### src/rtl/pattern_sel.sv
// Test-pattern selector: turns debounced button press counters into the active pattern id.
// Requests are latched per frame and applied only on the vsync rising edge; a command press toggles auto-cycle.
module pattern_sel #(
    parameter int unsigned NUM_PAT     = 16,
    parameter int unsigned PAT_W       = 4,
    parameter int unsigned AUTO_FRAMES = 120,
    parameter int unsigned FCNT_W      = 8
) (
    input  logic             iclk,
    input  logic             irst,
    input  logic             ivsync,
    input  logic [7:0]       ibtn0_index,
    input  logic [7:0]       ibtn1_index,
    input  logic [7:0]       ibtn2_index,
    output logic [PAT_W-1:0] opattern_id,
    output logic             oauto_mode,
    output logic             opat_update
);
    typedef enum logic {
        MANUAL = 1'b0,
        AUTO   = 1'b1
    } mode_t;

    localparam logic [PAT_W-1:0]  LAST_PAT = PAT_W'(NUM_PAT - 1);
    localparam logic [FCNT_W-1:0] LAST_FRM = FCNT_W'(AUTO_FRAMES - 1);

    mode_t             r_mode, w_mode_nxt;
    logic [1:0]        r_vs_sr;
    logic [7:0]        r_prev0, r_prev1, r_prev2;
    logic              r_init;
    logic              r_fwd_p, r_bwd_p, r_cmd_p;
    logic [FCNT_W-1:0] r_fcnt, w_fcnt_nxt;
    logic [PAT_W-1:0]  w_id_nxt, w_id_inc, w_id_dec;
    logic              w_vs_rise, w_ev0, w_ev1, w_ev2, w_fwd, w_bwd;

    assign w_vs_rise = (r_vs_sr == 2'b01);
    assign w_ev0     = r_init && (ibtn0_index != r_prev0);
    assign w_ev1     = r_init && (ibtn1_index != r_prev1);
    assign w_ev2     = r_init && (ibtn2_index != r_prev2);
    // Simultaneous forward and backward requests cancel each other.
    assign w_fwd     = r_fwd_p && !r_bwd_p;
    assign w_bwd     = r_bwd_p && !r_fwd_p;
    assign w_id_inc  = (opattern_id == LAST_PAT) ? '0 : opattern_id + 1'b1;
    assign w_id_dec  = (opattern_id == '0) ? LAST_PAT : opattern_id - 1'b1;
    assign oauto_mode = (r_mode == AUTO);

    always_ff @(posedge iclk or negedge irst) begin
        if (!irst) begin
            r_mode <= MANUAL;
        end else begin
            r_mode <= w_mode_nxt;
        end
    end

    always_comb begin
        w_mode_nxt = r_mode;
        w_fcnt_nxt = r_fcnt;
        w_id_nxt   = opattern_id;
        if (w_vs_rise) begin
            if (r_cmd_p) begin
                w_mode_nxt = (r_mode == MANUAL) ? AUTO : MANUAL;
                w_fcnt_nxt = '0;
            end
            if (w_fwd) begin
                w_id_nxt   = w_id_inc;
                w_fcnt_nxt = '0;
            end else if (w_bwd) begin
                w_id_nxt   = w_id_dec;
                w_fcnt_nxt = '0;
            end else if (!r_cmd_p && r_mode == AUTO) begin
                if (r_fcnt == LAST_FRM) begin
                    w_fcnt_nxt = '0;
                    w_id_nxt   = w_id_inc;
                end else begin
                    w_fcnt_nxt = r_fcnt + 1'b1;
                end
            end
        end
    end

    always_ff @(posedge iclk or negedge irst) begin
        if (!irst) begin
            r_vs_sr     <= '0;
            r_prev0     <= '0;
            r_prev1     <= '0;
            r_prev2     <= '0;
            r_init      <= 1'b0;
            r_fwd_p     <= 1'b0;
            r_bwd_p     <= 1'b0;
            r_cmd_p     <= 1'b0;
            r_fcnt      <= '0;
            opattern_id <= '0;
            opat_update <= 1'b0;
        end else begin
            r_vs_sr     <= {r_vs_sr[0], ivsync};
            r_prev0     <= ibtn0_index;
            r_prev1     <= ibtn1_index;
            r_prev2     <= ibtn2_index;
            r_init      <= 1'b1;
            // A press seen on the boundary cycle survives the clear and waits for the next frame.
            r_fwd_p     <= w_ev0 || (r_fwd_p && !w_vs_rise);
            r_bwd_p     <= w_ev1 || (r_bwd_p && !w_vs_rise);
            r_cmd_p     <= w_ev2 || (r_cmd_p && !w_vs_rise);
            r_fcnt      <= w_fcnt_nxt;
            opattern_id <= w_id_nxt;
            opat_update <= (w_id_nxt != opattern_id);
        end
    end
endmodule

### config.mk
export PLATFORM = asap7
export DESIGN_NAME = pattern_sel
export DESIGN_NICKNAME = d
export VERILOG_FILES = /design/src/rtl/pattern_sel.sv
export SDC_FILE = /design/constraint.sdc
export NUM_CORES = 1
export LEC_CHECK = 0
export ABC_AREA = 0
export BUFFER_PORTS_ARGS = -buffer_cell BUFx2_ASAP7_75t_R
export CAP_MARGIN = 40
export CORE_ASPECT_RATIO = 1.4
export CORE_MARGIN = 1.5
export CORE_UTILIZATION = 35
export CORNER = BC
export CTS_BUF_LIST = BUFx8_ASAP7_75t_R
export CTS_CLUSTER_DIAMETER = 5
export CTS_CLUSTER_SIZE = 12
export DETAILED_ROUTE_END_ITERATION = 7
export PLACE_DENSITY_LB_ADDON = 0.1
export REMOVE_ABC_BUFFERS = 1
export SETUP_SLACK_MARGIN = 40.0
export SYNTH_ARGS = -nofsm -noshare
export SYNTH_HDL_FRONTEND = slang
export SYNTH_SLANG_ARGS = --single-unit
### constraint.sdc
# times in ps, capacitances in fF
create_clock -name iclk -period 210 [get_ports iclk]
set_input_delay 42 -clock iclk [delete_from_list [all_inputs] [get_ports iclk]]
set_output_delay 42 -clock iclk [all_outputs]
set_load 2 [all_outputs]
==> Word-level counts from Yosys, hierarchy flattened <==
Cells that the tools add are included.
W data, S select, Z words.
{ "word_totals": {"ff_bits": 44, "out_inout_bits": 6, "in_bits": 27, "wordCells": 55} }
{ "op_classes": {"n_addsub": 3, "mux": 13, "reduce_logical": 20, "n_eq_ne": 7} }
{ "ops": {"columns": ["op", "count"], "rows": [
  ["$mux W8", 5],
  ["$mux W4", 7],
  ["$ne A8 B8 Y1", 3],
  ["$logic_and A1 B1 Y1", 9],
  ["$add A8 B1 Y8 const B", 1],
  ["$eq A8 B7 Y1 const B", 1],
  ["$add A4 B1 Y4 const B", 1],
  ["$eq A4 B4 Y1 const B", 1],
  ["$logic_not A1 Y1", 4],
  ["$logic_not A4 Y1", 1],
  ["$ne A4 B4 Y1", 1],
  ["$reduce_and A2 Y1", 2],
  ["$reduce_bool A4 Y1", 1],
  ["$sub A4 B1 Y4 const B", 1],
  ["$logic_or A1 B1 Y1", 3],
  ["$eq A2 B1 Y1 const B", 1],
  ["$mux W1", 1]
]} }

==> Depth between registers and ports, before layout <==
Gate-level depths: netlist (run 1).
{ "logic_depth": {"word_depth": 8, "mapped_depth": 7, "ltp_nobuf": 7} }

==> Least setup slack after synthesis (run 1) <==
No wires, ideal clock.
{ "synth_path": {"path_kind": "reg2reg", "startpoint": "register r_fcnt[5]", "endpoint": "register opattern_id[2]", "period_less_slack_ps": 203.4, "setup_ps": 14.8, "t_required_ps": 195.2, "path_buffers": 0, "t_arrival_ps": 188.6, "path_stages_with_launch": 8, "path_slack_ps": 6.6, "path_cell_list": "DFFASRHQNx1 OR2x6 OR3x1 OR5x1 AO21x2 INVx4 AO32x1 AO221x2"} }
{ "synth_between": {"elab_chain_len": 6} }
{ "synth_rtl": {"columns": ["item", "line_no", "rtl"], "rows": [
  ["start: declaration", "32", "logic [FCNT_W-1:0] r_fcnt, w_fcnt_nxt;"],
  ["start signal: assignment", "104", "r_fcnt <= w_fcnt_nxt;"],
  ["$eq A8 B7 Y1", "71", "if (r_fcnt == LAST_FRM) begin"],
  ["$mux W4", "71", null],
  ["$mux W4", "70", "end else if (!r_cmd_p && r_mode == AUTO) begin"],
  ["$mux W4", "67", "end else if (w_bwd) begin"],
  ["$mux W4", "64", "if (w_fwd) begin"],
  ["$mux W4", "59", "if (w_vs_rise) begin"],
  ["end signal: assignment", "105", "opattern_id <= w_id_nxt;"],
  ["end: declaration", "15", "output logic [PAT_W-1:0] opattern_id,"]
]} }
No other way between the ends.
A chain may end at the register's enable or synchronous reset.

==> Final worst setup path (run 1) <==
Same ends and word-level chain as after synthesis.

==> results of run 1 <==
[layer usage]
metal | routed length (um) | GRT usage (%)
M7 | 0 | 0
M6 | 0 | 0
M5 | 22 | 1.92
M4 | 45 | 2.11
M3 | 243 | 8.86
M2 | 168 | 8.28
[logic make-up after synthesis]
family | count (synthesis) | share of synthesized area, %
other cells | 1 | 0.150
buf+inv | 17 | 2.70
simple gates | 40 | 13.6
xor+xnor | 31 | 17.1
flops | 44 | 57.2
compound gates | 26 | 9.30
[critical path: stages (launching register included)]
cell,delay (ps)
DFFASRHQNx1,45
OR2x6,23
OR3x1,19
OR5x1,27
AO21x2,23
INVx4,6
AO32x1,17
AO221x2,20
[sequential cells by signal (all words and copies together), names as in the netlist]
register and flops:
r_prev2 8, r_init 1, opattern_id 4, r_vs_sr 2, r_cmd_p 1, r_prev1 8
r_fwd_p 1, r_prev0 8, oauto_mode 1, r_fcnt 8, opat_update 1, r_bwd_p 1
[metrics by stage]
| step | instances | instance area, um2 |
|---|---|---|
| floorplan | 203 | 31.1 |
| global placement | 323 | 36.6 |
| global route | 345 | 39.3 |
| finish | 345 | 39.3 |
| CTS | 344 | 39.1 |
| detailed placement | 323 | 36.6 |
[timing repair]
action,CTS,global route
endpoints found under the hold margin,0,0
setup endpoints to repair,11,13
resized for setup,3,4
setup buffers,13,1
pin swaps,15,14
[placed cells by master (no fill, tap or decap), types with 6 or more instances in the layout]
cell type     n
INVx1        16
AND4x1        7
DFFASRHQNx1  44
BUFx8         7
BUFx2        32
XOR2x2       25
AO21x1       11
AND3x1        6
TIEHIx1      45
BUFx3        22
[worst max path at each step]
stage	endpoint	slack [ps]	cells after the start
floorplan	opattern_id[2]$_DFF_PN0_	7	7
global placement	opattern_id[2]$_DFF_PN0_	6	7
detailed placement	opattern_id[2]$_DFF_PN0_	5	7
CTS	opattern_id[2]$_DFF_PN0_	14	7
global route	r_fcnt[5]$_DFFE_PN0P_	15	6
finish	opattern_id[2]$_DFF_PN0_	17	7
[where the power goes]
part	leakage [nW]	switching, mW	internal (mW)
logic	14.3	0.115	0.138
registers	5.10	0.0197	0.293
clock network	1.11	0.105	0.153
total	20.5	0.240	0.584
[cell type report]
cell class | count | area [um2]
Fill cell | 451 | 41.4
Sequential cell | 44 | 16.7
Multi-Input combinational cell | 97 | 11.8
Timing Repair Buffer | 56 | 4.55
Tap cell | 78 | 2.27
Tie cell | 45 | 1.97
Clock buffer | 7 | 1.22
Inverter | 17 | 0.787
Clock inverter | 1 | 0.0729
==> out/metrics.yaml, run 1 <==
grt:
  grtUsageTotal_pct: 4.32
  grt_pass1_vias: 1879
  grt_overflow: 0
  grt_max_degree: 45
  grt_pass1_wl_um: 821
die:
  die_h_um: 13.8
  core.rowCount: 39
  fp.dieW_um: 10.7
  die-area_um2: 148
  start_util_pct: 36.1
  core_um2: 80.7
  ioPinCount: 33
yosys:
  ys.flop_type: "DFFASRHQNx1"
  syn_area_um2: 29.2
  synth_cells: 159
  synth.avg_cell_area_um2: 0.183
  netlist.area_leader.share_pct: 57.2
  synth_most_common_cell: "DFFASRHQNx1"
  synth_area_leaders: "DFFASRHQNx1, XOR2x2, AO21x1, XNOR2x2, AND4x1"
  async_reset_ff_share_pct: 100
  ys_ff_latch: 44
  ys_seq_area_share_pct: 57.2
  synth_cell_type_count: 29
  synth_commonest_cells: "DFFASRHQNx1, XOR2x2, INVx1"
  yosysWarnings: 1
  synth_top_area_cell: "DFFASRHQNx1"
sta:
  hold_violations: 0
  layout_setup_ws_ps: 16.9
  clock.fmax_ghz: 5.18
  slew_headroom_pct: 52.7
  slew_viol_final: 0
  grt_setup_unrepaired: "true"
  timing.hold.ws_ps: 3.59
  fin_crit_ps: 193
  worst_slew_pin_slew_ps: 151
  setup_total_negative_slack_ps: 0
  fin_skew_ps: 1.88
  setup_viol: 0
  fin_crit_sh_pct: 91.9
outcome:
  outcome: "finished, final reports clean"
clocking:
  cts_root_buf: "BUFx8"
  cts.sinks: 44
  cts_tree: "built"
  ctsHtreeMaxLevel: 2
  cts_buffers: 5
  hold_buffers: 0
  clk_pin_slew_ps: 13
  insertion_delay_ps: 37
  cts.path.max_buffers: 2
setup_path:
  r2r_slack_ps: 17
  crit_path_end_kind: "register"
  worstSetupStartpoint: "r_fcnt[5]$_DFFE_PN0P_"
  crit_path_start_kind: "register"
  r2r_end: "opattern_id[2]$_DFF_PN0_"
  required_ps: 233
  worstSetupPathType: "reg -> reg"
  ff2ff_path_depth: 7
  r2r-start: "r_fcnt[5]$_DFFE_PN0P_"
  crit_path_max_fanout: 3
  worstPathArrival_ps: 216
route:
  routedWlPerCell_um: 1.39
  vias: 1782
  ant_nets: 0
  wl_um: 480
  drcViolationCount: 0
  dr.pass1.iters: 2
  avgViaCountPerCell: 5.17
  drtIter0Drc: 27
pwr:
  totalPowerFinal_uw: 824
  leakagePower_nw: 20.5
  powerDensity_mw_per_mm2: 21000
  max-vdd-ir-drop_mv: 7.81
worst_hold_path:
  whs_endpoint: "r_vs_sr[0]$_DFF_PN0_"
  hold_start: "ivsync"
  hold_class: "in -> reg"
  min_path_cells: 1
finish:
  nets: 293
  n_antenna_cell: 0
  utilization_pct: 48.7
  drive_above_1_share_pct: 43.4
  area_growth_pct: 34.8
place:
  place.gp.congestion: 0.527
  io_buffers: 32
  place_ws_ps: 5.50
  hpwl_um: 373
run:
  drv_cap: 0
Power figures use the tool's default switching activity.
==> run 2: changes to the inputs <==
GPL_TIMING_DRIVEN = 0   (was not set)
==> out/metrics.yaml, run 2 (synthesis gave the netlist of run 1 again) <==
clocking:
  cts_root_buf: "BUFx8"  # unchanged
  hold_buffers: 0  # unchanged
  clk_pin_slew_ps: 14  # was 13 ps
  insertion_delay_ps: 37  # about the same
  cts.sinks: 44  # unchanged
  cts_buffers: 5  # unchanged
  cts.path.max_buffers: 2  # unchanged
  cts_tree: "built"  # unchanged
  ctsHtreeMaxLevel: 2  # unchanged
worst_hold_path:
  hold_start: "ibtn0_index[4]"  # was ivsync
  hold_class: "in -> reg"  # unchanged
finish:
  utilization_pct: 47.6  # was 48.7%
  drive_above_1_share_pct: 41.8  # was 43.4%
  layout.cells.most_common: "TIEHIx1"  # unchanged
  num-fill-cells: 458  # was 451
  layout_common_cells: "TIEHIx1, DFFASRHQNx1, BUFx2"  # unchanged
  nets: 287  # was 293
  area_growth_pct: 31.8  # was 34.8%
  n_antenna_cell: 0  # unchanged
setup_path:
  crit_family: "simple AND/OR/NAND/NOR gates"  # unchanged
  critical_path_buf_inv_count: 1  # unchanged
  crit_path_end_kind: "register"  # unchanged
  worstSetupPathType: "reg -> reg"  # unchanged
  worstPathArrival_ps: 219  # was 216 ps
  slowest_stage: "DFFASRHQNx1"  # unchanged
  r2r-start: "r_fcnt[1]$_DFFE_PN0P_"  # was r_fcnt[5]$_DFFE_PN0P_
  required_ps: 234  # was 233 ps
  crit_path_max_fanout: 4  # was 3
  worstSetupStartpoint: "r_fcnt[1]$_DFFE_PN0P_"  # was r_fcnt[5]$_DFFE_PN0P_
  slowest_delay_ps: 51  # was 45 ps
  crit_chain: "OR3x2, OR5x1, AO21x2, INVx4, AO32x1, AO221x2"  # was OR2x6, OR3x1, OR5x1, AO21x2, INVx4, AO32x1, AO221x2
  crit_path_start_kind: "register"  # unchanged
pwr:
  totalPowerFinal_uw: 781  # was 824 uW
  max-vdd-ir-drop_mv: 5.30  # was 7.81 mV
  leakagePower_nw: 19.4  # was 20.5 nW
  powerDensity_mw_per_mm2: 20300  # was 21,000 mW/mm2
route:
  wl_um: 474  # was 480 um
  drtIter0Drc: 15  # was 27
  dr.pass1.iters: 4  # was 2
  avgViaCountPerCell: 5.18  # was 5.17
  vias: 1757  # was 1,782
  routedWlPerCell_um: 1.40  # was 1.39 um
  ant_nets: 0  # unchanged
  drcViolationCount: 0  # unchanged
sta:
  slew_viol_final: 0  # unchanged
  fin_crit_ps: 194  # was 193 ps
  clock.fmax_ghz: 5.14  # was 5.18 GHz
  fin_skew_ps: 2.15  # was 1.88 ps
  setup_viol: 0  # unchanged
  hold_violations: 0  # unchanged
  worst_slew_pin_slew_ps: 146  # was 151 ps
  slew_headroom_pct: 54.5  # was 52.7%
  grt_setup_unrepaired: "true"  # unchanged
  fin_crit_sh_pct: 92.6  # was 91.9%
place:
  io_buffers: 32  # unchanged
  hpwl_um: 351  # was 373 um
  place.gp.congestion: 0.511  # was 0.527
die:
  fp.dieW_um: 10.7  # unchanged
  start_util_pct: 36.1  # unchanged
  core_um2: 80.7  # unchanged
  die-area_um2: 148  # unchanged
  die_h_um: 13.8  # unchanged
  core.rowCount: 39  # unchanged
  ioPinCount: 33  # unchanged
run:
  drv_cap: 0  # unchanged
grt:
  grt_max_degree: 45  # unchanged
  grt_overflow: 0  # unchanged
  grt_pass1_vias: 1738  # was 1,879
  grt_pass1_wl_um: 781  # was 821 um
  grtUsageTotal_pct: 4.15  # was 4.32%
outcome:
  outcome: "finished, final reports clean"  # unchanged
[run 2: worst register-to-register path, stage delays in order, from the launching register on]
cell and delay (ps):
DFFASRHQNx1 51, OR3x2 31, OR5x1 34, AO21x2 23, INVx4 7, AO32x1 17, AO221x2 20
[run 2: area by class of cell]
class	count	area [um2]	area share [%]
Clock inverter	3	0.175	0.455
Sequential cell	44	16.7	43.4
Tap cell	78	2.27	5.91
Multi-Input combinational cell	97	11.8	30.6
Tie cell	45	1.97	5.12
Timing Repair Buffer	50	3.94	10.2
Inverter	17	0.787	2.05
Clock buffer	5	0.875	2.27
[run 2: final timing paths]
path | endpoint | slack (ps) | cells past startpoint
hold reg to reg | r_vs_sr[1]$_DFF_PN0_ | 37 | 1
setup reg to reg | opattern_id[2]$_DFF_PN0_ | 16 | 6
min in group asynchronous | r_fcnt[7]$_DFFE_PN0P_ | 30 | 1
max in group asynchronous | r_prev1[4]$_DFF_PN0_ | 149 | 1
hold / removal | r_prev0[4]$_DFF_PN0_ | 4 | 1
setup / recovery | opattern_id[2]$_DFF_PN0_ | 16 | 6
[run 2: what timing repair did]
| item | CTS | global route |
|---|---|---|
| endpoints found under the setup margin | 13 | 11 |
| gates resized for setup | 5 | 0 |
| setup buffers | 15 | 3 |
| pin swaps | 12 | 7 |
[run 2: through the flow]
step / instance area, um2 / instances / setup slack (ps) / TNS [ps] / hold WS [ps]
6_report: 38.5 / 339 / 15.6 / 0 / 4.26
5_1_grt: 38.5 / 339 / 11.6 / 0 / 1.88
4_1_cts: 38.2 / 336 / 14.4 / 0 / 3.25
3_5_place_dp: 35.7 / 313 / -3.08 / -3.78 / 37.3
3_3_place_gp: 35.7 / 313 / -2.97 / -3.91 / 37.1
2_1_floorplan: 31.1 / 203 / 6.58 / 0 / 25.1
[run 2: report_power, final]
part / total (mW) / switching, mW / internal, mW
sequential: 0.313 / 0.0197 / 0.293
clock: 0.219 / 0.106 / 0.113
combinational: 0.249 / 0.114 / 0.135
[run 2: layer usage]
metal / track usage, % / share of wire [%] / routed length, um / vias up
M6: 0 / 0 / 0 / 0
M1: - / - / - / 690
M7: 0 / 0 / 0 / -
M4: 2.30 / 8.2 / 39 / 20
M3: 8.25 / 51 / 240 / 67
M5: 2.09 / 5.1 / 24 / 0
M2: 7.81 / 36 / 169 / 980
